<file path="config.mk">
export PLATFORM = asap7
export DESIGN_NAME = bus_arbiter_n
export DESIGN_NICKNAME = d
export VERILOG_FILES = /design/src/rtl/bus_pkg.sv /design/src/rtl/rr_select.sv /design/src/rtl/bus_arbiter_n.sv
export SDC_FILE = /design/constraint.sdc
export NUM_CORES = 1
export LEC_CHECK = 0
export BUFFER_PORTS_ARGS = -buffer_cell BUFx2_ASAP7_75t_R
export CAP_MARGIN = 30
export CORE_AREA = 1 1 12.9 13.1
export CORNER = BC
export CTS_CLUSTER_SIZE = 40
export DETAILED_ROUTE_END_ITERATION = 10
export DIE_AREA = 0 0 13.9 14.1
export GPL_TIMING_DRIVEN = 0
export PLACE_DENSITY_LB_ADDON = 0.12
export REMOVE_ABC_BUFFERS = 1
export SKIP_LAST_GASP = 1
export SYNTH_ARGS = -nofsm -noshare
export SYNTH_HDL_FRONTEND = slang
export SYNTH_SLANG_ARGS = --single-unit
export TNS_END_PERCENT = 10
</file>
<file path="constraint.sdc">
# times in ps, capacitances in fF
create_clock -name clk -period 170 [get_ports clk]
set_clock_uncertainty 5 [all_clocks]
set_input_delay 8.5 -clock clk [delete_from_list [all_inputs] [get_ports clk]]
set_output_delay 8.5 -clock clk [all_outputs]
set_load 1 [all_outputs]
</file>
<file path="src/rtl/bus_pkg.sv">
// Shared types and defaults for the system-bus arbiter family.
package bus_pkg;

    typedef enum logic [1:0] {
        IDLE  = 2'd0,
        ADDR  = 2'd1,
        WDATA = 2'd2,
        RESP  = 2'd3
    } arb_state_t;

    localparam int BEATS_DEFAULT  = 8;
    localparam int WR_BIT_DEFAULT = 12;

endpackage

</file>
<file path="src/rtl/rr_select.sv">
// Combinational round-robin picker: first asserted request at or after ptr, modulo N.
module rr_select #(
    parameter int N     = 2,
    parameter int IDX_W = (N > 1) ? $clog2(N) : 1
) (
    input  logic [N-1:0]     req,
    input  logic [IDX_W-1:0] ptr,
    output logic [IDX_W-1:0] idx,
    output logic             valid
);

    always_comb begin
        // NOTE: every output gets a default before the loop so no path leaves it unassigned (no latch).
        idx   = '0;
        valid = 1'b0;
        for (int k = 0; k < N; k++) begin
            if (!valid && req[(int'(ptr) + k) % N]) begin
                valid = 1'b1;
                idx   = IDX_W'((int'(ptr) + k) % N);
            end
        end
    end

endmodule

</file>
<file path="src/rtl/bus_arbiter_n.sv">
// N-channel system-bus arbiter: round-robin grant, one transaction outstanding,
// address beat then either BEATS write-data beats or BEATS read-response beats.
module bus_arbiter_n
    import bus_pkg::*;
#(
    parameter int N      = 2,
    parameter int DATA_W = 64,
    parameter int TAG_W  = 13,
    parameter int BEATS  = BEATS_DEFAULT,
    parameter int WR_BIT = WR_BIT_DEFAULT,
    localparam int GW    = (N > 1) ? $clog2(N) : 1
) (
    input  logic                clk,
    input  logic                reset,
    input  logic [N-1:0]        ch_reqcyc,
    input  logic [N*DATA_W-1:0] ch_req,
    input  logic [N*TAG_W-1:0]  ch_reqtag,
    output logic [N-1:0]        ch_reqack,
    output logic [N-1:0]        ch_respcyc,
    output logic [DATA_W-1:0]   ch_resp,
    output logic [TAG_W-1:0]    ch_resptag,
    input  logic [N-1:0]        ch_respack,
    output logic                bus_reqcyc,
    output logic [DATA_W-1:0]   bus_req,
    output logic [TAG_W-1:0]    bus_reqtag,
    input  logic                bus_reqack,
    input  logic                bus_respcyc,
    input  logic [DATA_W-1:0]   bus_resp,
    input  logic [TAG_W-1:0]    bus_resptag,
    output logic                bus_respack,
    output logic [GW-1:0]       grant
);

    localparam int CW = $clog2(BEATS) + 1;

    arb_state_t          state, state_nx;
    logic [GW-1:0]       rr_ptr;
    logic [GW-1:0]       next_ptr;
    logic [CW-1:0]       beat_cnt;
    logic [GW-1:0]       sel_idx;
    logic                sel_valid;
    logic [DATA_W-1:0]   g_req;
    logic [TAG_W-1:0]    g_tag;
    logic                wr_beat, rd_beat, last_beat;

    rr_select #(.N(N), .IDX_W(GW)) u_rr_select (
        .req   (ch_reqcyc),
        .ptr   (rr_ptr),
        .idx   (sel_idx),
        .valid (sel_valid)
    );

    always_comb begin
        g_req     = ch_req[int'(grant)*DATA_W +: DATA_W];
        g_tag     = ch_reqtag[int'(grant)*TAG_W +: TAG_W];
        wr_beat   = (state == WDATA) && bus_reqack;
        rd_beat   = (state == RESP) && bus_respcyc && ch_respack[grant];
        last_beat = (beat_cnt == CW'(BEATS - 1));
        next_ptr  = (grant == GW'(N - 1)) ? '0 : grant + 1'b1;
    end

    // NOTE: sequential state uses non-blocking assignments; reset is sampled on the clock edge.
    always_ff @(posedge clk) begin
        if (reset) state <= IDLE;
        else       state <= state_nx;
    end

    always_comb begin
        state_nx = state;
        case (state)
            IDLE:  if (sel_valid) state_nx = ADDR;
            ADDR: begin
                // A requester that withdraws before acceptance forfeits its turn silently.
                if (!ch_reqcyc[grant])  state_nx = IDLE;
                else if (bus_reqack)    state_nx = g_tag[WR_BIT] ? WDATA : RESP;
            end
            WDATA: if (wr_beat && last_beat) state_nx = IDLE;
            RESP:  if (rd_beat && last_beat) state_nx = IDLE;
            default: state_nx = IDLE;
        endcase
    end

    always_ff @(posedge clk) begin
        if (reset) begin
            grant    <= '0;
            rr_ptr   <= '0;
            beat_cnt <= '0;
        end else begin
            if (state == IDLE && sel_valid)
                grant <= sel_idx;
            if ((state == WDATA || state == RESP) && state_nx == IDLE)
                rr_ptr <= next_ptr;
            if (state == ADDR)
                beat_cnt <= '0;
            else if (wr_beat || rd_beat)
                beat_cnt <= beat_cnt + 1'b1;
        end
    end

    always_comb begin
        bus_reqcyc  = 1'b0;
        bus_req     = '0;
        bus_reqtag  = '0;
        ch_reqack   = '0;
        ch_respcyc  = '0;
        ch_resp     = '0;
        ch_resptag  = '0;
        bus_respack = 1'b0;
        case (state)
            ADDR, WDATA: begin
                bus_reqcyc       = ch_reqcyc[grant];
                bus_req          = g_req;
                bus_reqtag       = g_tag;
                ch_reqack[grant] = bus_reqack;
            end
            RESP: begin
                ch_respcyc[grant] = bus_respcyc;
                ch_resp           = bus_resp;
                ch_resptag        = bus_resptag;
                bus_respack       = ch_respack[grant];
            end
            default: ;
        endcase
    end

endmodule

</file>
# Yosys cells after proc, flatten, opt, wreduce, memory -nomap -nowiden
# Cells that the tools add are included.
[totals]
ff_bits = 8
input_bits = 239
elab_cells = 68
[classes]
multipliers = 1
n_addsub = 3
bitwise = 3
n_reduce_logical = 16
n_lt_le_gt_ge = 4
muxes = 31
eq_ne = 4
shifts = 2
[ops]
columns = ["op", "count"]
rows = [
  ["two-way mux 64 bit", 2],
  ["indexed part select 128 x 8 -> 64 bit", 1],
  ["two-way mux 13 bit", 2],
  ["indexed part select 26 x 6 -> 13 bit", 1],
  ["two-way mux 1 bit", 18],
  ["two-way mux 2 bit", 7],
  ["logical AND 1 bit", 9],
  ["one-hot mux 2 bit (4 select lines)", 1],
  ["multiplier 1 x 4 -> 5 bit (second input constant)", 1],
  ["adder 4 x 1 -> 4 bit (second input constant)", 1],
  ["AND 2 bit", 2],
  ["equality test 2 bit (second input constant)", 2],
  ["equality test 4 x 3 -> 1 bit (second input constant)", 1],
  ["zero test 2 bit", 2],
  ["< comparator 1 x 2 -> 1 bit (second input constant)", 2],
  ["OR reduction 2 bit", 2],
  ["< comparator 2 x 3 -> 1 bit (second input constant)", 1],
  ["adder 1 bit (second input constant)", 2],
  ["equality test 2 x 1 -> 1 bit (second input constant)", 1],
  ["logical OR 1 bit", 2],
  ["AND 1 bit (first input constant)", 1],
  ["demux 1 bit (select 1 bit)", 1],
  ["greater-or-equal comparator 1 bit (second input constant)", 1],
  ["zero test 1 bit", 1],
]

# Depth between registers and ports, before layout
# Gate-level depths: netlist of the first run.
[depth]
word_depth = 11
depth_mapped = 7
depth_no_buf = 5

# Modules after synthesis
# From an unflattened synthesis of the first run, not the netlist that was laid out.
[hier_totals]
cells_unflattened = 410
hier_area_um2 = 37.660
[modules_own_cells]
columns = ["mod", "seq_area_each_um2", "area_per_inst_um2", "cells_each", "n_inst"]
rows = [
  ["bus_arbiter_n", 2.333, 37.412, 407, 1],
  ["rr_select", 0.000, 0.248, 3, 1],
]

# Worst setup path after synthesis of the first run
# OpenSTA, ideal clock, no wires.
[synth_timing]
kind = "flip-flop to flip-flop"
start = "register state[1]"
end = "register beat_cnt[3]"
stages_incl_launch_ff = 8
setup_time_ps = 15.3
path_slack_ps = -8.1
t_arrival_ps = 157.8
period_less_slack_ps = 178.1
required_time_ps = 149.7
n_path_buf = 2
cell_sequence = "DFFHQNx1 > BUFx6f > NOR2x2 > AND2x4 > AO32x1 > BUFx6f > NAND3x2 > AO33x2"
[synth_via]
elab_chain_len = 4
elab_cells_between_ends = 8
cone_classes = "eq/ne (3); reduce/logical (5)"
[synth_rtl]
columns = ["item", "line_no", "text"]
rows = [
  ["start: declaration", "bus_arbiter_n.sv:36", "arb_state_t state, state_nx;"],
  ["start signal: assignment", "bus_arbiter_n.sv:65", "else state <= state_nx;"],
  ["equality test 2 bit", "bus_arbiter_n.sv:57", "rd_beat = (state == RESP) && bus_respcyc && ch_respack[grant];"],
  ["logical AND 1 bit (2 in series)", "bus_arbiter_n.sv:57", ""],
  ["logical OR 1 bit", "bus_arbiter_n.sv:95", "else if (wr_beat || rd_beat)"],
  ["end signal: assignment", "bus_arbiter_n.sv:96", "beat_cnt <= beat_cnt + 1'b1;"],
  ["end: declaration", "bus_arbiter_n.sv:39", "logic [CW-1:0] beat_cnt;"],
]
# Several ways; a longest one is shown, not always the timed one.
# A chain may end at the register's enable or synchronous reset.

# Worst setup path in the final report of the first run
[layout_timing]
start = "register grant"
end = "output bus_req[33]"
[layout_via]
elab_chain_len = 2
[layout_rtl]
columns = ["item", "line_no", "text"]
rows = [
  ["start: declaration", "bus_arbiter_n.sv:31", "output logic [GW-1:0] grant"],
  ["start signal: assignment", "bus_arbiter_n.sv:90", "grant <= sel_idx;"],
  ["indexed part select 128 x 8 -> 64 bit", "bus_arbiter_n.sv:54", "g_req = ch_req[int'(grant)*DATA_W +: DATA_W];"],
  ["two-way mux 64 bit", "bus_arbiter_n.sv:109", "case (state)"],
  ["end: declaration", "bus_arbiter_n.sv:24", "output logic [DATA_W-1:0] bus_req,"],
]
# No other way between the ends.

==> results of run 1 <==
-- timing repair --
action | CTS | global route
setup buffers | 18 | 3
cloned | 13 | 1
hold buffers | 4 | 0
resized for setup | 28 | 13
pin swaps | 13 | 9
hold endpoints to repair | 4 | 0
setup endpoints to repair | 168 | 168
-- area by class of cell --
cell class,count,share of cell area
timing repair buffer,427,0.448
multi-input combinational,365,0.464
tap,88,0.0351
timing repair inverter,3,0.00678
clock buffer,4,0.00519
inverter,9,0.00738
sequential,8,0.0331
-- logic make-up (layout without fill, tap and decap cells) --
| kind of cell | after synthesis | count (layout) |
|---|---|---|
| buffers and inverters | 46 | 443 |
| XOR/XNOR | 3 | 7 |
| AND/OR/NAND/NOR | 258 | 262 |
| flip-flops | 8 | 8 |
| AO/OA/AOI/OAI | 96 | 96 |
-- state kept, by name, indices dropped and copies added (netlist names) --
| name | count |
|---|---|
| grant | 1 |
| beat_cnt | 4 |
| rr_ptr | 1 |
| state | 2 |
-- placed cells by master (no fill, tap or decap), types with 2 or more instances in the layout --
master    instances
BUFx2           403
AND2x2          225
AO21x1           85
AND2x4           10
BUFx6f           10
AND3x1            9
BUFx3             9
INVx1             8
NOR2x1            5
DFFHQNx1          5
NOR2x2            4
XOR2x2            4
BUFx4             4
OA21x2            3
AOI21x1           3
OR3x1             3
DFFHQNx3          3
NAND2x1           2
BUFx12f           2
INVx4             2
BUFx4f            2
-- stage by stage --
stage	setup WS [ps]	TNS (ps)	power, µW	hold slack (ps)	std cells
2_1_floorplan	-281	-19604	463	-1.77	374
3_3_place_gp	-377	-31079	760	19.3	861
3_5_place_dp	-187	-14946	752	19.5	862
4_1_cts	-44.6	-5301	889	5.02	901
5_1_grt	-50.2	-6278	933	6.77	904
6_report	-45.1	-5444	896	5.55	904
-- cell usage after synthesis --
cell,n,area share
XNOR2x2,1,0.0042
NOR2x2,1,0.0039
AND2x2,234,0.54
OAI21x1,1,0.0031
AO21x1,86,0.20
AND3x1,9,0.021
AOI211x1,1,0.0046
AOI21x1,3,0.0092
NAND3x2,1,0.0077
AO32x1,1,0.0031
AND4x1,1,0.0027
XOR2x2,1,0.0042
OR2x2,1,0.0023
BUFx2,34,0.065
BUFx6f,3,0.012
XNOR2x1,1,0.0046
INVx2,1,0.0015
OA21x2,3,0.0081
INVx1,8,0.0092
NAND3x1,1,0.0042
NOR2x1,4,0.0092
NAND2x1,2,0.0046
OR3x1,3,0.0069
DFFHQNx1,8,0.062
AND2x4,1,0.0039
AO33x2,1,0.0039
-- layer usage --
layer  track usage  vias up  part of all wire
M1               -     2117                 -
M2           0.204     2382              0.29
M3           0.200      565              0.40
M4           0.100      298              0.18
M5          0.0761        0              0.13
M6               0        0                 0
M7               0        -                 0
-- tightest hold or removal path: stages --
cell	delay (ps)
BUFx2	10
BUFx2	14
AOI21x1	10
AND3x1	12
-- how the worst max path moves through the flow --
stage / startpoint / endpoint / slack [ps] / depth (start not counted)
finish: grant / bus_req[33] / -45 / 6
detailed placement: grant / beat_cnt[3] / -187 / 5
global placement: grant / beat_cnt[3] / -377 / 5
floorplan: grant / beat_cnt[3] / -281 / 5
CTS: grant / bus_req[32] / -45 / 6
global route: grant / beat_cnt[3] / -50 / 6
-- power breakdown --
part / leakage (µW) / internal, µW / total [µW] / switching [µW]
sequential: 0.00156 / 78.1 / 82.4 / 4.37
combinational: 0.0553 / 454 / 738 / 283
clock: 0.000272 / 49.4 / 75.9 / 26.5
==> results.md, run 1 <==
- CP Data Required Time: 157 ps
- Worst hold path type: in2reg
- Reg-to-Reg Start: grant
- PwrDens: about 12000 nW/µm²
- M4 wire length: 352 µm
- Routed WL per cell: 2.19 µm
- NumNets Final: 1056
- Area of the die: 196 µm²
- I/O pins: 400
- Final hold viol count: 0
- Crit path max fanout: 10
- CP Class: reg2out
- CP max stage delay: 60 ps
- M2 Wirelength: 582 µm
- Site row count: 44
- CTS Root Cell: BUFx4
- Post-synthesis xor/xnor area fraction: 0.0131
- Layout Utilization: 0.520
- Worst slew pin tran: around 54 ps
- Crit path time final: about 220 ps
- CTS tree: built
- DRC violations left: 0
- Hold Path Depth: 4
- Compound-gate portion of the synthesized area: 0.231
- Total number of vias: about 5400
- Multi-input logic area: 33.9 µm²
- Register area share after synthesis: 0.0616
- Max transition margin: 0.830
- R2R cell count: 6
- Count of different cell masters after synthesis: 26
- Storage element area: 2.42 µm²
- CP max stage cell: DFFHQNx3
- CTS Buf Count: 3
- Area added between synthesis and finish: 93.0%
- Tcrit/Tclk final: 1.27
- WHS Endpoint: beat_cnt[2]
- Delay-heaviest family, CP: flip-flops
- Most frequent CP cell: AND2x2
- Placer Congestion: 0.608
- Startpoint Class: flop
- RSZ-0062 raised after global routing: true
- Dpl hpwl: 1520 µm
- Leak Pwr: 0.0571 µW
- WP data arrival: 202 ps
- Failing checks: negative setup slack
- Critical path buffers and inverters: 3
- Final ANT Viol Nets: 0
- Max Root-Sink Buffers: 2
- YS warnings: 1
- Critical path, cell by cell: BUFx6f -> BUFx4 -> AND2x2 -> AO21x1 -> AND2x2 -> BUFx2
- Layout cell share with drive strength beyond 1: 0.846
- Critical hold path startpoint: reset
- # port buffers: 399
- Sink Count: 8
- Largest family of logic cells by synthesized area: simple AND/OR/NAND/NOR gates
- Largest net degree at the start of global routing: 42
- Area after DPL: 66.9 µm²
- H-tree levels: 1
- Clk slew on worst S/H paths: roughly 11 ps
- Post-synthesis simple-gate area fraction: 0.607
- Global Route Usage Sum: 0.116
- Max Freq: 4650 MHz
- Die X: 13.9 µm
- Antenna Cells: 0
- DR pass1 iterations: 4
- Die Span Y: 14.1 µm
- Synthesized instance count: 411
- Setup violators final: 168
- WL final: 1980 µm
- Detail Route M3 WL: 785 µm
- Seq cells post-synth: 8
- Design Area, Final: 73.1 µm²
- Fill count: ~820
- Worst VDD drop: 4270 µV
- Core Box Area: 140 µm²
- First-pass GRT wire length: between 2000 and 3000 µm
- Worst Slack Setup Final: -45.1 ps
- Status: finished with violations
- Slew Viols, Final: 0
- Vias in the first global route: 5430
- Max-capacitance violation count: 0
- Total global routing overflow: 0
- Post-synthesis area per instance: 0.0921 µm²
- Effective utilization at floorplan: 0.270
- Crit. End Element: primary output
- Initial DRC count: 48
- Adder-Cell Fraction of Synth Area: 0
- Clk Latency, worst-skew pair: roughly 35 ps
- R2R Setup Slk: -44 ps
- FF-to-FF End: beat_cnt[3]
- Via/cell ratio: slightly below 6
- Cell Area, Synth: 37.9 µm²
Note: power is estimated with default switching activity, not from simulation.
==> inputs of run 2 (changes only) <==
--- a/config.mk
+++ b/config.mk
@@ -9,12 +9,14 @@
 export CAP_MARGIN = 30
 export CORE_AREA = 1 1 12.9 13.1
 export CORNER = BC
+export CTS_BUF_LIST = BUFx8_ASAP7_75t_R
 export CTS_CLUSTER_SIZE = 40
 export DETAILED_ROUTE_END_ITERATION = 10
 export DIE_AREA = 0 0 13.9 14.1
 export GPL_TIMING_DRIVEN = 0
-export PLACE_DENSITY_LB_ADDON = 0.12
+export PLACE_DENSITY = 0.71
 export REMOVE_ABC_BUFFERS = 1
+export SETUP_SLACK_MARGIN = 5.0
 export SKIP_LAST_GASP = 1
 export SYNTH_ARGS = -nofsm -noshare
 export SYNTH_HDL_FRONTEND = slang
==> run 2 against run 1 <==
The flow still finishes with violations (negative setup slack). Non-clock buffer count is the same. Design area rose by 3.7%. Wire length down 0.10%. Clock power rose by 46%. Hold slack worse by 4.1 ps. Clock-buffer cell count is 1 lower. Flip-flop and latch count did not move. Sequential share of layout area is 0.12 points lower. Critical path depth unchanged. Setup slack better by 13 ps. Fmax is 6.3% higher. First-iteration DRC count grew 65%. Critical path type unchanged. Critical endpoint is now bus_req[37]. Highest routed layer unchanged.
==> results.md, run 2 (same netlist as run 1, synthesis figures left out) <==
- Status: finished with violations
- Failing checks: negative setup slack
- Critical path buffers and inverters: 3
- Effective utilization at floorplan: 0.270
- NumNets Final: 1055
- Power share of the clock group: 0.114
- Slew Viols, Final: 0
- Max FFs per register: 4
- WP data arrival: 189 ps
- Crit path from: grant
- Clk Latency, worst-skew pair: 32 ps
- CP Data Required Time: 157 ps
- Top Registers: beat_cnt x4, state x2
- Commonest non-fill, non-tap cells in the layout: 398 x BUFx2, 194 x AND2x2, 85 x AO21x1, 41 x AND2x4, 11 x BUFx3
- CP max stage delay: 52 ps
- CTS Buf Count: 3
- Placer Congestion: ~0.6
- Total global routing overflow: 0
- CTS Root Cell: BUFx8
- DR pass1 iterations: 4
- Area of the die: approximately 200 µm²
- Setup violators final: 162
- CP max stage cell: DFFHQNx3
- Clk slew on worst S/H paths: 8 ps
- Multi-input logic area: 35.9 µm²
- Crit. End Element: primary output
- Critical hold path startpoint: ch_reqcyc[1]
- Sink Count: 8
- CP Class: reg2out
- Largest net degree at the start of global routing: 26
- Power consumption: 973 µW
- Vias in the first global route: 5407
- Die X: 13.9 µm
- Worst Slack Setup Final: -32.3 ps
- Startpoint Class: flop
- Max transition margin: 0.823
- Delay-heaviest family, CP: buffers and inverters
- Max-capacitance violation count: 0
- Crit path time final: 202 ps
- Fill count: between 700 and 800
- Global Route Usage Sum: 0.117
- Largest Register: beat_cnt
- Internal Power: 646 µW
- Final ANT Viol Nets: 0
- Total number of vias: 5363
- Most frequent CP cell: AND2x2
- Site row count: 44
- Hold WS: 1.40 ps
- Max Root-Sink Buffers: 2
- Routed WL per cell: ~2.2 µm
- CTS tree: built
- Storage element area: 2.42 µm²
- Dpl hpwl: 1480 µm
- Worst slew pin tran: roughly 56 ps
- H-tree levels: 1
- WL final: 1980 µm
- Max Freq: 4940 MHz
- Most common cell after layout, fill and taps aside: BUFx2
- # port buffers: 399
- RSZ-0062 raised after global routing: true
- PwrDens: 12800 nW/µm²
- Sw Ratio: 0.336
- DRC violations left: 0
- Initial DRC count: 79
- Leak Pwr: 0.0619 µW
- Final hold viol count: 0
- Area added between synthesis and finish: 100%
- Via/cell ratio: 5.94
- Comb pwr share: 0.802
- Crit path max fanout: 8
- I/O pins: 400
- Core Box Area: 140 µm²
- Reg-to-Reg Start: grant
- Antenna Cells: 0
- Worst hold path type: in2reg
- Tcrit/Tclk final: 1.19
- Die Span Y: between 10 and 15 µm
- Sw power: 327 µW
- Worst VDD drop: 3310 µV
- Flop pwr share: 0.084
- Layout cell share with drive strength beyond 1: 0.843
- Critical path, cell by cell: BUFx12f -> BUFx10 -> AND2x2 -> AO21x1 -> AND2x2 -> BUFx2
- First-pass GRT wire length: between 2000 and 3000 µm
## run 2: cell types whose count changed in the layout (fill, tap and decap cells not counted), moves of 2 or more
cell | before | now
BUFx8 | 0 | 3
BUFx12f | 2 | 6
BUFx3 | 9 | 11
BUFx2 | 403 | 398
BUFx4 | 4 | 0
AND2x4 | 10 | 41
BUFx4f | 2 | 0
AND2x2 | 225 | 194
## run 2: through the flow
step           TNS [ps]  utilization  instance area (µm²)  worst slack [ps]  cells
2_1_floorplan    -19604            -                 34.9              -281    374
3_3_place_gp     -32272        0.474                 66.6              -375    861
3_5_place_dp     -11693        0.479                 67.3              -127    863
4_1_cts           -4243        0.539                 75.8             -31.1    903
5_1_grt           -5532        0.539                 75.8             -39.7    903
6_report          -4511        0.539                 75.8             -32.3    903
## run 2: area by class of cell
class                           count  area share
Multi-Input combinational cell    366       0.474
Tap cell                           88      0.0339
Clock buffer                        3     0.00693
Sequential cell                     8      0.0319
Timing Repair inverter              1     0.00115
Inverter                            9     0.00654
Timing Repair Buffer              427       0.445
Clock inverter                      1    0.000577
## run 2: power by group through the flow
stage | Combinational [µW] | Sequential (µW) | Clock (µW)
floorplan | 366 | 97.0 | 0
global placement | 658 | 101 | 0
detailed placement | 661 | 93.4 | 0
CTS | 787 | 81.5 | 112
global route | 815 | 81.7 | 116
finish | 780 | 81.6 | 111
## run 2: repair_timing
item | 4_1_cts | 5_1_grt
hold endpoints to repair | 4 | 0
pin swaps | 32 | 2
hold buffers | 2 | 0
gates cloned | 16 | 0
resized for setup | 78 | 1
setup buffers | 18 | 0
setup endpoints to repair | 168 | 168
## run 2: worst paths after layout
kind / end / slack, ps / cells past startpoint
worst min register to register: rr_ptr / 36 / 1
worst min-delay path: state[0] / 1 / 4
worst max-delay path: bus_req[37] / -32 / 6
worst max register to register: beat_cnt[3] / -31 / 6
## run 2: layer usage
layer	track usage	routed length, µm
M6	0	0
M7	0	0
M3	0.198	758
M5	0.0853	286
M2	0.215	603
M4	0.0876	329
## run 2: worst min-delay path: cells and delay by family
kind	cells	cell delay, ps
AO/OA/AOI/OAI	3	28
buffers and inverters	1	12
==> inputs of run 3 (changes only) <==
--- a/config.mk
+++ b/config.mk
@@ -13,8 +13,8 @@
 export CTS_CLUSTER_SIZE = 40
 export DETAILED_ROUTE_END_ITERATION = 10
 export DIE_AREA = 0 0 13.9 14.1
-export GPL_TIMING_DRIVEN = 0
-export PLACE_DENSITY = 0.71
+export GPL_TIMING_DRIVEN = 1
+export PLACE_DENSITY = 0.69
 export REMOVE_ABC_BUFFERS = 1
 export SETUP_SLACK_MARGIN = 5.0
 export SKIP_LAST_GASP = 1
==> constraint.sdc (replaced) <==
# times in ps, capacitances in fF
create_clock -name clk -period 210 [get_ports clk]
set_clock_uncertainty 5 [all_clocks]
set_input_delay 10.5 -clock clk [delete_from_list [all_inputs] [get_ports clk]]
set_output_delay 10.5 -clock clk [all_outputs]
set_load 1 [all_outputs]
==> run 3 against run 2 <==
Wire length down 9.8%. Clock power is 19% lower. Flip-flop and latch count stayed put. Die area unchanged. Clock-buffer cell count stayed put. Via count decreased by 4.7%. Sequential power decreased by 19%. Global-route usage decreased by 1.2 points. The run still ends with negative setup slack unresolved. Setup slack lost 0.77 ps. Total power decreased by 28%.
==> results.md, run 3 (same netlist as run 1, synthesis figures left out) <==
- # port buffers: 399
- Internal Power: 470 µW
- Detail Route M3 WL: 628 µm
- Setup violators final: 70
- NumNets Final: ~1000
- Area of the die: 196 µm²
- Total number of vias: 5110
- Slew Viols, Final: 0
- Flop pwr share: 0.094
- Crit. End Element: primary output
- RSZ-0062 raised after global routing: true
- PwrDens: roughly 10000 nW/µm²
- Startpoint Class: flop
- Layout cell share with drive strength beyond 1: 0.838
- Site row count: 44
- Total global routing overflow: 0
- Effective utilization at floorplan: 0.270
- Max transition margin: 0.473
- M4 wire length: 332 µm
- CTS tree: built
- Fill count: approximately 850
- Failing checks: negative setup slack
- Commonest non-fill, non-tap cells in the layout: 402 x BUFx2, 231 x AND2x2, 86 x AO21x1, 9 x AND3x1, 9 x INVx1
- Die Span Y: 14.1 µm
- Initial DRC count: 88
- Worst VDD drop: 2630 µV
- Worst Slack Setup Final: -33.1 ps
- Clk Latency, worst-skew pair: 32 ps
- Delay-heaviest family, CP: flip-flops
- Routed WL per cell: between 2 and 2.5 µm
- Critical path, cell by cell: INVx2 -> BUFx12f -> AO21x1 -> AND2x2 -> BUFx2
- CP max stage delay: between 40 and 50 ps
- DRC violations left: 0
- Worst hold path type: in2reg
- Die X: between 10 and 15 µm
- Antenna Cells: 0
- DR pass1 iterations: 3
- Max Freq: 4110 MHz
- Sw Ratio: 0.332
- Via/cell ratio: 5.82
- Storage element area: 2.36 µm²
- First-pass GRT wire length: approximately 2600 µm
- Multi-input logic area: 32.4 µm²
- Worst slew pin tran: 168 ps
- Most common cell after layout, fill and taps aside: BUFx2
- Tcrit/Tclk final: 1.16
- Dpl hpwl: approximately 1600 µm
- Layout Utilization: 0.491
- Max-capacitance violation count: 0
- CP Class: reg2out
- Critical path buffers and inverters: 3
- Final hold viol count: 0
- CTS Root Cell: BUFx8
- Power share of the clock group: 0.128
- M2 Wirelength: 530 µm
- H-tree levels: 1
- Vias in the first global route: 5063
- Leak Pwr: 0.0518 µW
- Sink Count: 8
- Global Route Usage Sum: 0.105
- Largest net degree at the start of global routing: 82
- Largest Register: beat_cnt
- Core Box Area: roughly 140 µm²
- Non-filler cells, final: 878
- I/O pins: 400
- Cell Count Post-Placement: 870
- Comb pwr share: 0.778
- CTS Buf Count: 3
- Hold WS: 4.05 ps
- WL final: 1790 µm
- CP Data Required Time: 195 ps
- Crit path time final: 243 ps
- Final ANT Viol Nets: 0
- Sw power: 234 µW
- CP max stage cell: DFFHQNx2
- Area added between synthesis and finish: 82.2%
- Max Root-Sink Buffers: 2
- R2R Setup Slk: roughly 17 ps
- WP data arrival: between 200 and 250 ps
- Max FFs per register: 4
- Status: finished with violations
- Top Registers: beat_cnt x4, state x2
- Clk slew on worst S/H paths: 8 ps
- Placer Congestion: 0.610
- Crit path max fanout: 81
-- run 3: cell types whose count changed in the layout (fill, tap and decap cells not counted), moves of 3 or more --
cell / previous run / this run
DFFHQNx3: 3 / 0
BUFx3: 11 / 4
XOR2x2: 4 / 1
BUFx2: 398 / 402
BUFx6f: 9 / 4
AND2x4: 41 / 4
BUFx12f: 6 / 1
NOR2x2: 4 / 1
AND2x2: 194 / 231
-- run 3: metal layers --
layer  global-route usage  part of all wire  vias to the layer above
M2                  0.185              0.30                     2227
M7                      0                 0                        -
M1                      -                 -                     2059
M4                  0.101              0.19                      297
M3                  0.159              0.35                      525
M6                      0                 0                        0
M5                 0.0874              0.16                        2
-- run 3: final cells by class --
cell class	instances	share of cell area
Clock buffer	3	0.00761
Timing Repair Buffer	412	0.445
Multi-Input combinational cell	357	0.469
Sequential cell	8	0.0342
Inverter	9	0.00592
Clock inverter	1	0.000634
Tap cell	88	0.0372
-- run 3: what timing repair did --
item                                    4_1_cts  5_1_grt
hold endpoints to repair                      4        0
pin swaps                                     1        4
endpoints found under the setup margin       79      121
setup buffers                                 1        0
gates resized for setup                       3        8
hold buffers                                  3        0
-- run 3: final timing paths --
check	start	end	depth (start not counted)
min	ch_reqcyc[1]	state[0]	4
max	grant	bus_req[30]	5
min reg2reg	rr_ptr	rr_ptr	1
max reg2reg	grant	beat_cnt[3]	5
-- run 3: stage by stage --
| stage | area, µm² | setup slack, ps | total power, µW | TNS (ps) |
|---|---|---|---|---|
| final | 69.0 | -33.1 | 703 | -1580 |
| after global routing | 69.0 | 0.413 | 735 | 0 |
| after CTS | 68.7 | 5.88 | 706 | 0 |
| after detailed placement | 67.7 | 15.9 | 610 | 0 |
| after global placement | 67.7 | 17.5 | 609 | 0 |
| after floorplan | 34.9 | -241 | 374 | -14652 |
-- run 3: worst min-delay path, delay by kind of cell --
family          cells  cell delay [ps]
compound gates      3               28
buf+inv             1               12
-- run 3: power groups by stage --
stage,clock (µW),sequential (µW),combinational (µW)
after floorplan,0,78.5,296
after global placement,0,67.1,542
after detailed placement,0,67.2,542
after CTS,91.9,66.0,548
after global routing,94.4,66.6,574
final,90.3,66.2,547
